<file path="src/rtl/mux_l1_pkg.sv">
// mux_l1_pkg: shared state encoding, lane/group mapping and defaults for the
// two-group L1 lane scheduler (mux_sel_sched_l1).
package mux_l1_pkg;

    // Default lane payload width.
    localparam int unsigned DATA_W_DEFAULT = 8;

    // Four lanes, split into two groups of two.
    localparam int unsigned NUM_LANES = 4;

    // Width of the optional per-group service counters.
    localparam int unsigned CNT_W = 16;

    // The state names the group granted in the current cycle.
    typedef enum logic [1:0] {
        IDLE  = 2'd0,
        SERV0 = 2'd1,
        SERV1 = 2'd2
    } sched_state_t;

    // Group g owns lanes 2g (even output) and 2g+1 (odd output).
    localparam int unsigned GRP0_EVEN = 0;
    localparam int unsigned GRP0_ODD  = 1;
    localparam int unsigned GRP1_EVEN = 2;
    localparam int unsigned GRP1_ODD  = 3;

    localparam logic [NUM_LANES-1:0] GRP0_MASK = 4'b0011;
    localparam logic [NUM_LANES-1:0] GRP1_MASK = 4'b1100;

    // Lanes eligible for a grant in a given state.
    function automatic logic [NUM_LANES-1:0] grant_mask(input sched_state_t st);
        logic [NUM_LANES-1:0] m;
        unique case (st)
            SERV0:   m = GRP0_MASK;
            SERV1:   m = GRP1_MASK;
            default: m = '0;
        endcase
        return m;
    endfunction

endpackage

</file>
<file path="src/rtl/mux_l1_lane_hold.sv">
// mux_l1_lane_hold: single-entry holding register for one request lane.
// Accepts a new payload whenever the entry is empty or is being drained by a
// grant in the same cycle, so a granted lane reloads without a bubble.
module mux_l1_lane_hold
    import mux_l1_pkg::*;
#(
    parameter int unsigned DATA_W = DATA_W_DEFAULT
) (
    input  logic              clk_2f,
    input  logic              reset,
    input  logic              valid_in,
    input  logic [DATA_W-1:0] data_in,
    input  logic              grant,
    output logic              ready,
    output logic              hold_v,
    output logic              hold_v_nxt,
    output logic [DATA_W-1:0] hold_d
);

    logic accept;

    // Ready depends only on registered state and the grant, never on valid_in.
    always_comb begin
        ready      = ~hold_v | grant;
        accept     = valid_in & ready;
        hold_v_nxt = accept | (hold_v & ~grant);
    end

    // Entry update: load on accept, otherwise drain on grant.
    always_ff @(posedge clk_2f or posedge reset) begin
        if (reset) begin
            hold_v <= 1'b0;
            hold_d <= '0;
        end else if (accept) begin
            hold_v <= 1'b1;
            hold_d <= data_in;
        end else if (grant) begin
            hold_v <= 1'b0;
        end
    end

endmodule

</file>
<file path="src/rtl/mux_sel_sched_l1.sv">
// mux_sel_sched_l1: schedules four request lanes onto a two-wide output by
// alternating between lane groups {0,1} and {2,3}. Each lane has a one-entry
// holding register; a three-state FSM picks the group served each cycle and
// the served group's entries are registered onto the outputs.
// Optional build macro MUX_SCHED_CNT_EN adds 16-bit wrapping counters of the
// cycles spent serving each group (cnt_grp0, cnt_grp1).
module mux_sel_sched_l1
    import mux_l1_pkg::*;
#(
    parameter int unsigned DATA_W = DATA_W_DEFAULT
) (
    input  logic              clk_2f,
    input  logic              reset,
    input  logic [3:0]        valid_in,
    input  logic [DATA_W-1:0] data_in0,
    input  logic [DATA_W-1:0] data_in1,
    input  logic [DATA_W-1:0] data_in2,
    input  logic [DATA_W-1:0] data_in3,
    output logic [3:0]        ready_out,
`ifdef MUX_SCHED_CNT_EN
    output logic [15:0]       cnt_grp0,
    output logic [15:0]       cnt_grp1,
`endif
    output logic              selectorL1,
    output logic              validout0,
    output logic              validout1,
    output logic [DATA_W-1:0] dataout0_muxL1,
    output logic [DATA_W-1:0] dataout1_muxL1
);

    sched_state_t state;
    sched_state_t state_nxt;

    logic [DATA_W-1:0]    lane_din [NUM_LANES];
    logic [DATA_W-1:0]    hold_d   [NUM_LANES];
    logic [NUM_LANES-1:0] hold_v;
    logic [NUM_LANES-1:0] hold_v_nxt;
    logic [NUM_LANES-1:0] grant;
    logic                 p0_nxt;
    logic                 p1_nxt;

    // Gather the lane payloads into an indexable array.
    always_comb begin
        lane_din[0] = data_in0;
        lane_din[1] = data_in1;
        lane_din[2] = data_in2;
        lane_din[3] = data_in3;
    end

    // Grant every occupied lane of the group named by the current state.
    always_comb begin
        grant = hold_v & grant_mask(state);
    end

    for (genvar i = 0; i < NUM_LANES; i++) begin : g_lane
        mux_l1_lane_hold #(
            .DATA_W (DATA_W)
        ) u_lane_hold (
            .clk_2f     (clk_2f),
            .reset      (reset),
            .valid_in   (valid_in[i]),
            .data_in    (lane_din[i]),
            .grant      (grant[i]),
            .ready      (ready_out[i]),
            .hold_v     (hold_v[i]),
            .hold_v_nxt (hold_v_nxt[i]),
            .hold_d     (hold_d[i])
        );
    end

    // Next group: alternate under contention (IDLE behaves as after group 1),
    // otherwise serve whichever group will have pending entries.
    always_comb begin
        p0_nxt = hold_v_nxt[GRP0_EVEN] | hold_v_nxt[GRP0_ODD];
        p1_nxt = hold_v_nxt[GRP1_EVEN] | hold_v_nxt[GRP1_ODD];
        unique case ({p1_nxt, p0_nxt})
            2'b11:   state_nxt = (state == SERV0) ? SERV1 : SERV0;
            2'b01:   state_nxt = SERV0;
            2'b10:   state_nxt = SERV1;
            default: state_nxt = IDLE;
        endcase
    end

    // FSM state and registered outputs for the group granted this cycle.
    always_ff @(posedge clk_2f or posedge reset) begin
        if (reset) begin
            state          <= IDLE;
            selectorL1     <= 1'b0;
            validout0      <= 1'b0;
            validout1      <= 1'b0;
            dataout0_muxL1 <= '0;
            dataout1_muxL1 <= '0;
        end else begin
            state <= state_nxt;
            unique case (state)
                SERV0: begin
                    selectorL1     <= 1'b0;
                    validout0      <= hold_v[GRP0_EVEN];
                    validout1      <= hold_v[GRP0_ODD];
                    dataout0_muxL1 <= hold_v[GRP0_EVEN] ? hold_d[GRP0_EVEN] : '0;
                    dataout1_muxL1 <= hold_v[GRP0_ODD]  ? hold_d[GRP0_ODD]  : '0;
                end
                SERV1: begin
                    selectorL1     <= 1'b1;
                    validout0      <= hold_v[GRP1_EVEN];
                    validout1      <= hold_v[GRP1_ODD];
                    dataout0_muxL1 <= hold_v[GRP1_EVEN] ? hold_d[GRP1_EVEN] : '0;
                    dataout1_muxL1 <= hold_v[GRP1_ODD]  ? hold_d[GRP1_ODD]  : '0;
                end
                default: begin
                    // selectorL1 keeps the last group served.
                    validout0      <= 1'b0;
                    validout1      <= 1'b0;
                    dataout0_muxL1 <= '0;
                    dataout1_muxL1 <= '0;
                end
            endcase
        end
    end

`ifdef MUX_SCHED_CNT_EN
    // Count cycles spent serving each group; plain wrap at 16 bits.
    always_ff @(posedge clk_2f or posedge reset) begin
        if (reset) begin
            cnt_grp0 <= '0;
            cnt_grp1 <= '0;
        end else begin
            if (state == SERV0) begin
                cnt_grp0 <= cnt_grp0 + CNT_W'(1);
            end
            if (state == SERV1) begin
                cnt_grp1 <= cnt_grp1 + CNT_W'(1);
            end
        end
    end
`endif

endmodule
</file>
<file path="config.mk">
export PLATFORM = asap7
export DESIGN_NAME = mux_sel_sched_l1
export DESIGN_NICKNAME = d
export VERILOG_FILES = /design/src/rtl/mux_l1_pkg.sv /design/src/rtl/mux_l1_lane_hold.sv /design/src/rtl/mux_sel_sched_l1.sv
export SDC_FILE = /design/constraint.sdc
export NUM_CORES = 1
export LEC_CHECK = 0
export BUFFER_PORTS_ARGS = -buffer_cell BUFx2_ASAP7_75t_R
export CELL_PAD_IN_SITES_DETAIL_PLACEMENT = 1
export CELL_PAD_IN_SITES_GLOBAL_PLACEMENT = 1
export CORE_MARGIN = 1
export CORE_UTILIZATION = 44
export CORNER = TC
export DETAILED_ROUTE_END_ITERATION = 16
export PLACE_DENSITY_LB_ADDON = 0.1
export SETUP_SLACK_MARGIN = 5.0
export SYNTH_ARGS = -nofsm -noshare
export SYNTH_HDL_FRONTEND = slang
export SYNTH_HIERARCHICAL = 1
export SYNTH_MINIMUM_KEEP_SIZE = 0
export SYNTH_SLANG_ARGS = --single-unit
</file>
<file path="constraint.sdc">
# times in ps, capacitances in fF
create_clock -name clk_2f -period 340 [get_ports clk_2f]
set_clock_uncertainty 15 [all_clocks]
set_input_delay 102 -clock clk_2f [delete_from_list [all_inputs] [get_ports clk_2f]]
set_output_delay 102 -clock clk_2f [all_outputs]
set_load 1 [all_outputs]
</file>
After elaboration in Yosys (flattened, before gate mapping)
Index checks and enable logic that the tools add are counted.

cells by class
  reduce and logical (&&, ||, !) cells = 5
  bitwise logic cells = 27
  multiplexer cells = 20
  equality and inequality tests = 5

operators by type and width
  cell                number
  $mux 8              4
  $pmux 8 s2          2
  $or 1x1->1          10
  $reduce_bool 2->1   5
  $and 1x1->1         8
  $mux 1              8
  $not 1->1           8
  $pmux 4 s2          1
  $eq 2x2->1 const B  3
  $pmux 1 s2          3
  $pmux 2 s3          1
  $and 4x4->4         1
  $eq 2x1->1 const B  2
  $mux 2              1

storage, ports and cells
  input port bits = 38
  output and inout port bits = 23
  register bits after elaboration = 57
  logic and storage cells = 71

Depth between registers and ports, before layout
Gate-level depths: netlist of run 1.

  word-level depth = 9
  mapped depth = 8

Hierarchy
Netlist of run 1, hierarchy kept.

modules (own cells, without submodules)
  module            times used  area an instance (µm²)  cells an instance  seq. area each (µm²)
  mux_l1_lane_hold  4           6.080                   43                 3.412
  mux_sel_sched_l1  1           14.128                  95                 7.961

Worst setup path after synthesis of run 1
OpenSTA, ideal clock, no wires.

  path type = register to output
  start point = reg state[0]
  end point = out ready_out[0]
  buffers on the path = 2
  cell stages (with the launch flop) = 6
  arrival = 187.0 ps
  required time = 223.0 ps
  slack = 36.0 ps
  path through = DFFASRHQNx1 > INVx4 > BUFx6f > AND2x2 > OR2x4 > BUFx2

on the way
  word-level cells in the longest chain between the ends = 4
  elaborated cells between the ends (all ways) = 5

ends and longest elaborated chain
  item                                      RTL line                text
  start: declaration                        mux_sel_sched_l1.sv:31  sched_state_t state;
  start signal: assignment                  mux_sel_sched_l1.sv:94  state <= state_nxt;
  $eq 2x2->1 or $eq 2x1->1 (tied branches)  mux_l1_pkg.sv:33        unique case (st)
  $pmux 4 s2 *                              mux_l1_pkg.sv:33
  $and 4x4->4 *                             mux_sel_sched_l1.sv:52  grant = hold_v & grant_mask(state);
  named net grant[0]                        mux_sel_sched_l1.sv:38  logic [NUM_LANES-1:0] grant;
  $or 1x1->1 *                              mux_l1_lane_hold.sv:24  ready = ~hold_v | grant;
  end: declaration                          mux_sel_sched_l1.sv:19  output logic [3:0] ready_out,

Mark *: on every way through the listed nets, which the timed path passes. The rest lies on a longest branch.

Worst setup path in the final report of run 1
  start point = reg state[0]
  end point = out ready_out[2]

The elaborated chain is that of the path after synthesis.

==> results of run 1 <==
==> through the flow <==
step	util	setup WS [ps]
after detailed placement	0.543	35.0
after global placement	0.543	37.4
final	0.594	-17.6
after global routing	0.594	-25.9
after CTS	0.584	-15.9
after floorplan	-	36.0
==> Yosys cell counts <==
cell / instances
INVx1: 64
DFFASRHQNx1: 57
NAND2x1: 40
OA21x2: 33
AND2x2: 22
AO32x1: 16
BUFx6f: 5
TIEHIx1: 5
BUFx2: 4
OAI21x1: 4
OR2x4: 4
AND3x1: 2
BUFx3: 2
NOR2x1: 2
OR2x2: 2
INVx2: 1
INVx4: 1
MAJx2: 1
OA22x2: 1
OR3x1: 1
==> layer usage <==
metal	global-route usage	part of all wire	wire length, um	vias up
M7	0	0	0	-
M6	0	0	0	0
M5	0.0286	0.035	26	0
M4	0.0318	0.097	71	39
M3	0.125	0.45	331	121
M2	0.179	0.41	304	1424
M1	-	-	-	1027
==> cells by family after synthesis <==
family,count (synthesis)
compound gates,54
flops,57
buf+inv,77
other cells,5
simple gates,73
fa+ha+maj,1
==> power breakdown <==
| part | total, mW | internal [mW] | switching, mW |
|---|---|---|---|
| clock network | 0.147 | 0.0788 | 0.0686 |
| logic | 0.197 | 0.113 | 0.0841 |
| registers | 0.284 | 0.254 | 0.0301 |
==> sequential cells by signal, indices dropped and copies added, names as in the netlist <==
signal,flops
validout0,1
validout1,1
dataout0_muxL1,8
selectorL1,1
g_lane.u_lane_hold/hold_v,4
dataout1_muxL1,8
g_lane.u_lane_hold/hold_d,32
state,2
==> cell type report <==
cell class	instances	area, um^2	share of cell area
Timing Repair Buffer	84	6.77	0.134
Clock buffer	14	1.56	0.0308
Multi-Input combinational cell	128	13.2	0.260
Sequential cell	57	21.6	0.427
Tie cell	57	2.49	0.0493
Clock inverter	1	0.0729	0.00144
Tap cell	68	1.98	0.0392
Inverter	66	2.95	0.0582
==> worst max-delay path, stage by stage, from the launching register on <==
cell,delay (ps)
DFFASRHQNx1,81
BUFx3,31
AND3x4,24
OR2x6,27
BUFx6f,17
==> final timing paths <==
path / cells past startpoint / endpoint / slack [ps]
setup / recovery: 4 / ready_out[2] / -18
hold / removal: 2 / g_lane[3].u_lane_hold/hold_d[3]$_DFFE_PP0P_ / 44
setup reg to reg: 5 / g_lane[3].u_lane_hold/hold_d[1]$_DFFE_PP0P_ / 43
hold reg to reg: 2 / g_lane[0].u_lane_hold/hold_d[6]$_DFFE_PP0P_ / 54
max in group asynchronous: 2 / dataout0_muxL1[2]$_DFF_PP0_ / 193
min in group asynchronous: 2 / g_lane[2].u_lane_hold/hold_d[2]$_DFFE_PP0P_ / 46
==> what timing repair did <==
action | in CTS | in global routing
setup buffers | 10 | 9
setup endpoints to repair | 4 | 4
resized for setup | 19 | 0
pin swaps | 3 | 2
==> impl_metrics.env, run 1 <==
export IMPL_synth_adder_area_share=0.00341
export IMPL_yosys_area_share_simple=0.169
export IMPL_holdWs_ps=43.7
export IMPL_io_buffers=60
export IMPL_synth_comb_area_leader="simple AND/OR/NAND/NOR gates"
export IMPL_drive_above_1_share=0.408
export IMPL_ys_seq_area_frac=0.562
export IMPL_viasPerCell=5.50
export IMPL_timing_max_transition_violations_final=0
export IMPL_core_area_um2=85.3
export IMPL_gp_congestion=0.548
export IMPL_cp_required_ps=223
export IMPL_clockBufferDepth=2
export IMPL_setup_slack_ps=-17.6
export IMPL_postCtsHoldBufs=0
export IMPL_worstSetupStartpoint="state[0]$_DFF_PP0_"
export IMPL_worstSkewPairLatency_ps=61
export IMPL_antennaDiodeCount=0
export IMPL_grt_pass1_vias=2574
export IMPL_ys_types=20
export IMPL_synth_top_cell_area_share=0.562
export IMPL_final_hold_violation_count=0
export IMPL_worst_pin_slew_ps=178
export IMPL_ios=61
export IMPL_cts_tree="built"
export IMPL_dp_cells=441
export IMPL_final_area_um2=50.6
export IMPL_fp_dieW_um=11.3
export IMPL_clkTransAtPathRegs_ps=30
export IMPL_cts_htree_levels=3
export IMPL_syn_cell_area_um2=38.4
export IMPL_cts_buffers=9
export IMPL_layout_nets=441
export IMPL_tns_ps=-53.2
export IMPL_vias=2611
export IMPL_cts_root_buffer="BUFx2"
export IMPL_crit_type="register to output port"
export IMPL_min_from="data_in3[3]"
export IMPL_grt_max_degree=22
export IMPL_finalCritPeriodShare=1.05
export IMPL_grt_pass1_wl_um=1170
export IMPL_min_path_type="primary input to register"
export IMPL_avgSynthCellArea_um2=0.144
export IMPL_fmax_ghz=2.80
export IMPL_num_rows=34
export IMPL_cap_violations=0
export IMPL_worstSetupEndpointType="output port"
export IMPL_dpl_hpwl_um=539
export IMPL_yosysWarnings=36
export IMPL_relSlewSlack=0.443
export IMPL_placedInstanceArea_um2=46.3
export IMPL_die_area_um2=129
export IMPL_start_kind="register"
export IMPL_max_vdd_ir_drop_mv=2.86
export IMPL_path_max_fanout=3
export IMPL_fin_cells=475
export IMPL_grt_remaining_overflow=0
export IMPL_synth_compound_area_share=0.152
export IMPL_start_util=0.451
export IMPL_syn_inst=267
export IMPL_most_common_layout_cells="65 x BUFx2, 64 x INVx1, 57 x DFFASRHQNx1, 57 x TIEHIx1, 40 x NAND2x1"
export IMPL_rsz0062_at_grt="true"
export IMPL_yosys_area_top_type="DFFASRHQNx1"
export IMPL_areaGrowthSynthToFinish_pct=31.6
export IMPL_violations="setup timing"
export IMPL_finalCriticalPeriod_ps=358
export IMPL_layout_commonest_cell="BUFx2"
export IMPL_dr_first_iter_drc_count=80
export IMPL_p_per_area_nw_per_um2=12400
export IMPL_synthXorXnorAreaFrac=0
export IMPL_r2r_start="state[0]$_DFF_PP0_"
export IMPL_outcome="finished with violations"
export IMPL_drc=0
export IMPL_wl_per_cell_um=1.54
export IMPL_routed_wl_um=733
export IMPL_grtUsageTotal=0.0730
export IMPL_synth_seq_cells=57
export IMPL_leakage_nw=34.8
export IMPL_synth_top_cells_by_area="DFFASRHQNx1 56%, NAND2x1 9.1%, OA21x2 8.8%"
export IMPL_drt_pre_antenna_iters=4
export IMPL_setup_viol=4
export IMPL_power_total_mw=0.629
export IMPL_ant_nets=0
export IMPL_die_h_um=11.3
export IMPL_cts_sinks=57
export IMPL_final_fill_count=665
export IMPL_arrival_ps=241
No activity file was read; power rests on OpenSTA's default activity.
==> inputs of run 2 (changes only) <==
--- a/config.mk
+++ b/config.mk
@@ -5,7 +5,7 @@
 export SDC_FILE = /design/constraint.sdc
 export NUM_CORES = 1
 export LEC_CHECK = 0
-export BUFFER_PORTS_ARGS = -buffer_cell BUFx2_ASAP7_75t_R
+export BUFFER_PORTS_ARGS = -buffer_cell BUFx3_ASAP7_75t_R
 export CELL_PAD_IN_SITES_DETAIL_PLACEMENT = 1
 export CELL_PAD_IN_SITES_GLOBAL_PLACEMENT = 1
 export CORE_MARGIN = 1
==> impl_metrics.env, run 2 (same netlist as run 1, synthesis figures left out) <==
export IMPL_power_total_mw=0.638
export IMPL_p_int_mw=0.452
export IMPL_power_switching_mw=0.186
export IMPL_outcome="finished with violations"
export IMPL_grtUsageTotal=0.0788
export IMPL_min_path_type="primary input to asynchronous set/reset pin"
export IMPL_antennaDiodeCount=0
export IMPL_layout_nets=438
export IMPL_routed_wl_m4_um=72
export IMPL_worstSetupStartpoint="state[0]$_DFF_PP0_"
export IMPL_ios=61
export IMPL_clkTransAtPathRegs_ps=31
export IMPL_start_kind="register"
export IMPL_gp_congestion=0.548
export IMPL_p_seq_frac=0.445
export IMPL_dr_first_iter_drc_count=49
export IMPL_rsz0062_at_grt="true"
export IMPL_dp_cells=441
export IMPL_drt_pre_antenna_iters=4
export IMPL_cts_sinks=57
export IMPL_clockPowerShare=0.225
export IMPL_setup_slack_ps=-9.12
export IMPL_cap_violations=0
export IMPL_p_per_area_nw_per_um2=12500
export IMPL_worstSkewPairLatency_ps=61
export IMPL_routed_wl_um=773
export IMPL_fp_dieW_um=11.3
export IMPL_start_util=0.451
export IMPL_timing_max_transition_violations_final=0
export IMPL_drive_above_1_share=0.403
export IMPL_path_max_fanout=4
export IMPL_viasPerCell=5.63
export IMPL_top_layer="M5"
export IMPL_grt_pass1_vias=2663
export IMPL_most_common_layout_cells="77 x BUFx3, 64 x INVx1, 57 x DFFASRHQNx1, 57 x TIEHIx1, 40 x NAND2x1"
export IMPL_postCtsHoldBufs=0
export IMPL_clockBufferDepth=2
export IMPL_vias=2658
export IMPL_drc=0
export IMPL_wl_per_cell_um=1.64
export IMPL_finalCritPeriodShare=1.03
export IMPL_max_vdd_ir_drop_mv=3.23
export IMPL_grt_max_degree=22
export IMPL_finalCriticalPeriod_ps=349
export IMPL_die_area_um2=129
export IMPL_cp_required_ps=223
export IMPL_crit_type="register to output port"
export IMPL_grt_pass1_wl_um=1250
export IMPL_holdWs_ps=39.9
export IMPL_areaGrowthSynthToFinish_pct=32.9
export IMPL_fmax_ghz=2.86
export IMPL_violations="setup timing"
export IMPL_reg_top3="g_lane.u_lane_hold/hold_d (32), dataout0_muxL1 (8), dataout1_muxL1 (8)"
export IMPL_cts_htree_levels=3
export IMPL_leakage_nw=36.1
export IMPL_fin_cells=472
export IMPL_cts_buffers=9
export IMPL_setup_viol=4
export IMPL_cts_root_buffer="BUFx2"
export IMPL_dpl_hpwl_um=557
export IMPL_combPwrFrac=0.330
export IMPL_grt_remaining_overflow=0
export IMPL_regMostFlops="g_lane.u_lane_hold/hold_d"
export IMPL_num_rows=34
export IMPL_r2r_start="state[0]$_DFF_PP0_"
export IMPL_wl_m3_um=357
export IMPL_worstSetupEndpointType="output port"
export IMPL_largest_reg_flops=32
export IMPL_cts_tree="built"
export IMPL_io_buffers=60
export IMPL_relSlewSlack=0.432
export IMPL_core_area_um2=85.3
export IMPL_ant_nets=0
export IMPL_final_hold_violation_count=0
export IMPL_drt_m2_wl_um=311
export IMPL_arrival_ps=232
export IMPL_p_sw_frac=0.292
export IMPL_layout_commonest_cell="BUFx3"
export IMPL_die_h_um=11.3
export IMPL_worst_pin_slew_ps=182
## run 2: critical path, cell delays in order (launching register included)
cell,delay [ps]
DFFASRHQNx1,87
AND3x4,42
OR2x6,27
BUFx6f,17
## run 2: through the flow
stage	instance area [um^2]	TNS [ps]	utilization	setup slack (ps)
after floorplan	40.7	0	-	36.0
after global placement	47.2	0	0.554	39.6
after detailed placement	47.2	0	0.554	37.1
after CTS	50.9	-34.3	0.597	-9.87
after global routing	51.1	-69.2	0.599	-18.0
final	51.1	-30.9	0.599	-9.12
## run 2: repair_timing
item	CTS	global route
gates resized for setup	15	0
pin swaps	6	4
setup buffers	14	2
endpoints found under the setup margin	4	4
## run 2: path summary, 6_finish.rpt
kind | end | slack [ps] | cells after the start
min in group clk_2f | g_lane[2].u_lane_hold/hold_d[4]$_DFFE_PP0P_ | 42 | 2
max in group asynchronous | dataout0_muxL1[4]$_DFF_PP0_ | 198 | 2
hold reg to reg | g_lane[3].u_lane_hold/hold_d[0]$_DFFE_PP0P_ | 54 | 2
setup reg to reg | g_lane[2].u_lane_hold/hold_d[5]$_DFFE_PP0P_ | 50 | 4
hold / removal | g_lane[2].u_lane_hold/hold_d[4]$_DFFE_PP0P_ | 40 | 2
setup / recovery | ready_out[2] | -9 | 3
## run 2: cell type report
cell class	instances	area, um^2
well taps	68	1.98
clock inverters	1	0.0729
repair buffers	81	7.32
tie cells	57	2.49
clock buffers	14	1.49
flip-flops and latches	57	21.6
multi-input cells	128	13.2
fillers	648	34.2
inverters	66	2.95
## run 2: routing by layer
layer	GRT usage	vias to the layer above
M1	-	1021
M2	0.190	1450
M3	0.141	143
M4	0.0315	44
M5	0.0296	0
M6	0	0
M7	0	-
## run 2: power groups by stage
stage / registers, mW / clock network (mW) / logic [mW]
after floorplan: 0.286 / 0 / 0.136
after global routing: 0.287 / 0.153 / 0.222
after CTS: 0.285 / 0.145 / 0.209
after detailed placement: 0.290 / 0 / 0.193
final: 0.284 / 0.144 / 0.210
after global placement: 0.290 / 0 / 0.191
==> inputs of run 3 (changes only) <==
--- a/config.mk
+++ b/config.mk
@@ -9,13 +9,11 @@
 export CELL_PAD_IN_SITES_DETAIL_PLACEMENT = 1
 export CELL_PAD_IN_SITES_GLOBAL_PLACEMENT = 1
 export CORE_MARGIN = 1
-export CORE_UTILIZATION = 44
+export CORE_UTILIZATION = 40
 export CORNER = TC
 export DETAILED_ROUTE_END_ITERATION = 16
 export PLACE_DENSITY_LB_ADDON = 0.1
 export SETUP_SLACK_MARGIN = 5.0
 export SYNTH_ARGS = -nofsm -noshare
 export SYNTH_HDL_FRONTEND = slang
-export SYNTH_HIERARCHICAL = 1
-export SYNTH_MINIMUM_KEEP_SIZE = 0
 export SYNTH_SLANG_ARGS = --single-unit
==> constraint.sdc (replaced) <==
# times in ps, capacitances in fF
create_clock -name clk_2f -period 350 [get_ports clk_2f]
set_clock_uncertainty 15 [all_clocks]
set_input_delay 105 -clock clk_2f [delete_from_list [all_inputs] [get_ports clk_2f]]
set_output_delay 105 -clock clk_2f [all_outputs]
set_load 1 [all_outputs]
==> impl_metrics.env, run 3 <==
export IMPL_synth_top_cells_by_area="DFFASRHQNx1 47%, OA221x2 8.2%, NAND2x1 6.5%"
export IMPL_ys_types=26
export IMPL_routed_wl_um=909
export IMPL_cts_buffers=9
export IMPL_cts_sinks=57
export IMPL_reg2reg_to="dataout1_muxL1[6]$_DFF_PP0_"
export IMPL_max_stage_delay_ps=69
export IMPL_yosys_area_top_type="DFFASRHQNx1"
export IMPL_avgSynthCellArea_um2=0.164
export IMPL_regMostFlops="g_lane.u_lane_hold.hold_d"
export IMPL_postCtsHoldBufs=0
export IMPL_dpl_hpwl_um=634
export IMPL_drt_pre_antenna_iters=4
export IMPL_min_from="g_lane[3].u_lane_hold.hold_d[5]$_DFFE_PP0P_"
export IMPL_wl_m3_um=411
export IMPL_cp_required_ps=230
export IMPL_relSlewSlack=0.528
export IMPL_cts_root_buffer="BUFx4"
export IMPL_ant_nets=0
export IMPL_max_vdd_ir_drop_mv=4.07
export IMPL_synth_top_cell_area_share=0.472
export IMPL_outcome="complete, no violations"
export IMPL_worstSetupEndpointType="output port"
export IMPL_path_max_fanout=9
export IMPL_viasPerCell=6.28
export IMPL_final_util=0.498
export IMPL_final_hold_violation_count=0
export IMPL_ys_seq_area_frac=0.472
export IMPL_path_delay_family="flip-flops"
export IMPL_drc=0
export IMPL_clkTransAtPathRegs_ps=20
export IMPL_layout_commonest_cell="BUFx3"
export IMPL_vias=2987
export IMPL_ios=61
export IMPL_io_buffers=60
export IMPL_worstSkewPairLatency_ps=60
export IMPL_crit_type="register to output port"
export IMPL_grt_pass1_vias=2886
export IMPL_fmax_ghz=3.00
export IMPL_finalCriticalPeriod_ps=333
export IMPL_cp_slowest_cell="DFFASRHQNx1"
export IMPL_rrSetupSlack_ps=95
export IMPL_yosysWarnings=1
export IMPL_drive_above_1_share=0.420
export IMPL_arrival_ps=213
export IMPL_top_layer="M5"
export IMPL_core_area_um2=112
export IMPL_cts_tree="built"
export IMPL_most_common_layout_cells="69 x BUFx3, 57 x DFFASRHQNx1, 57 x TIEHIx1"
export IMPL_async_flop_share=1.00
export IMPL_reg2reg_depth=3
export IMPL_fp_dieW_um=12.7
export IMPL_wl_per_cell_um=1.91
export IMPL_yosysMostFrequentCell="DFFASRHQNx1"
export IMPL_synth_ff_type="DFFASRHQNx1"
export IMPL_tns_ps=0
export IMPL_dr_first_iter_drc_count=106
export IMPL_largest_reg_flops=32
export IMPL_grt_max_degree=58
export IMPL_start_util=0.409
export IMPL_setup_viol=0
export IMPL_clockBufferDepth=2
export IMPL_syn_cell_area_um2=45.8
export IMPL_r2r_start="state[1]$_DFF_PP0_"
export IMPL_worst_pin_slew_ps=151
export IMPL_drt_m2_wl_um=392
export IMPL_cp_num_buf_inv=3
export IMPL_finalCritPeriodShare=0.952
export IMPL_grtUsageTotal=0.0711
export IMPL_routed_wl_m4_um=67
export IMPL_p_per_area_nw_per_um2=11500
export IMPL_num_rows=39
export IMPL_grt_pass1_wl_um=1450
export IMPL_reg_top3="g_lane.u_lane_hold.hold_d (32), dataout0_muxL1 (8), dataout1_muxL1 (8)"
export IMPL_cap_violations=0
export IMPL_syn_inst=279
export IMPL_die_area_um2=161
export IMPL_leakage_nw=35.6
export IMPL_cts_htree_levels=3
export IMPL_rsz0062_at_grt="false"
export IMPL_ys_top_cells_by_count="57 x DFFASRHQNx1, 34 x NAND2x1, 26 x INVx1, 20 x OR2x2, 17 x NOR2x1"
export IMPL_start_kind="register"
export IMPL_min_path_type="register to register"
export IMPL_synth_seq_cells=57
export IMPL_path_cells="INVx3, OA21x2, INVx1, BUFx3"
export IMPL_grt_remaining_overflow=0
export IMPL_areaGrowthSynthToFinish_pct=21.9
export IMPL_antennaDiodeCount=0
export IMPL_layout_nets=432
export IMPL_timing_max_transition_violations_final=0
export IMPL_gp_congestion=0.524
export IMPL_hold_end="dataout1_muxL1[5]$_DFF_PP0_"
export IMPL_hold_depth=1
export IMPL_die_h_um=12.7
run 3: cell types whose count changed in the layout (fill, tap and decap cells not counted), sizes merged, moves of 15 or more:
cell | previous run | this run
INV | 67 | 32
OA21 | 33 | 3
AOI211 | 0 | 16
OA211 | 0 | 16
OA221 | 0 | 16
OAI22 | 0 | 16
AO32 | 16 | 1
NOR2 | 2 | 17
run 3: final cells by class:
class	count	area (um^2)
multi-input cells	167	20.1
fillers	746	56.2
well taps	78	2.27
tie cells	57	2.49
clock buffers	15	1.46
inverters	32	1.60
flip-flops and latches	57	21.6
repair buffers	70	6.18
run 3: how the worst max path moves through the flow:
stage,from,end,slack (ps),depth (start not counted)
after floorplan,g_lane[1].u_lane_hold.hold_v$_DFFE_PP0P_,ready_out[1],46,5
after global placement,state[1]$_DFF_PP0_,ready_out[0],61,4
after detailed placement,state[1]$_DFF_PP0_,ready_out[0],60,4
after CTS,g_lane[1].u_lane_hold.hold_v$_DFFE_PP0P_,ready_out[1],5,4
after global routing,g_lane[1].u_lane_hold.hold_v$_DFFE_PP0P_,ready_out[1],8,4
final,g_lane[1].u_lane_hold.hold_v$_DFFE_PP0P_,ready_out[1],17,4
run 3: repair_timing:
| item | in CTS | in global routing |
|---|---|---|
| endpoints found under the hold margin | 0 | 0 |
| setup endpoints to repair | 3 | 1 |
| setup buffers | 2 | 1 |
| cloned | 0 | 0 |
| resized for setup | 0 | 1 |
run 3: where the power goes:
part	total, mW	switching, mW	internal [mW]
clock	0.135	0.0652	0.0693
sequential	0.288	0.0437	0.244
combinational	0.218	0.106	0.111
total	0.640	0.215	0.425
run 3: cell families (layout without fill, tap and decap cells):
| logic type | Yosys count | in the layout | share of synthesized area |
|---|---|---|---|
| other cells | 1 | 57 | 0.000956 |
| compound gates | 72 | 72 | 0.253 |
| fa+ha+maj | 1 | 1 | 0.00287 |
| simple gates | 94 | 94 | 0.184 |
| buf+inv | 54 | 117 | 0.0867 |
| flops | 57 | 57 | 0.472 |
run 3: layer usage:
metal	up-vias	global-route usage
M1	1117	-
M2	1686	0.170
M3	142	0.128
M4	42	0.0261
M5	0	0.0272
M6	0	0
M7	-	0
run 3: metrics by stage:
| step | power (mW) | instances | hold slack (ps) | instance area, um^2 | setup WS (ps) |
|---|---|---|---|---|---|
| 6_report | 0.640 | 476 | 41.3 | 55.8 | 16.7 |
| 5_1_grt | 0.665 | 476 | 44.3 | 55.8 | 7.88 |
| 2_1_floorplan | 0.463 | 335 | 42.3 | 48.2 | 46.0 |
| 3_5_place_dp | 0.510 | 458 | 45.6 | 54.0 | 59.9 |
| 3_3_place_gp | 0.506 | 458 | 44.1 | 54.0 | 61.0 |
| 4_1_cts | 0.645 | 475 | 42.6 | 55.7 | 5.38 |
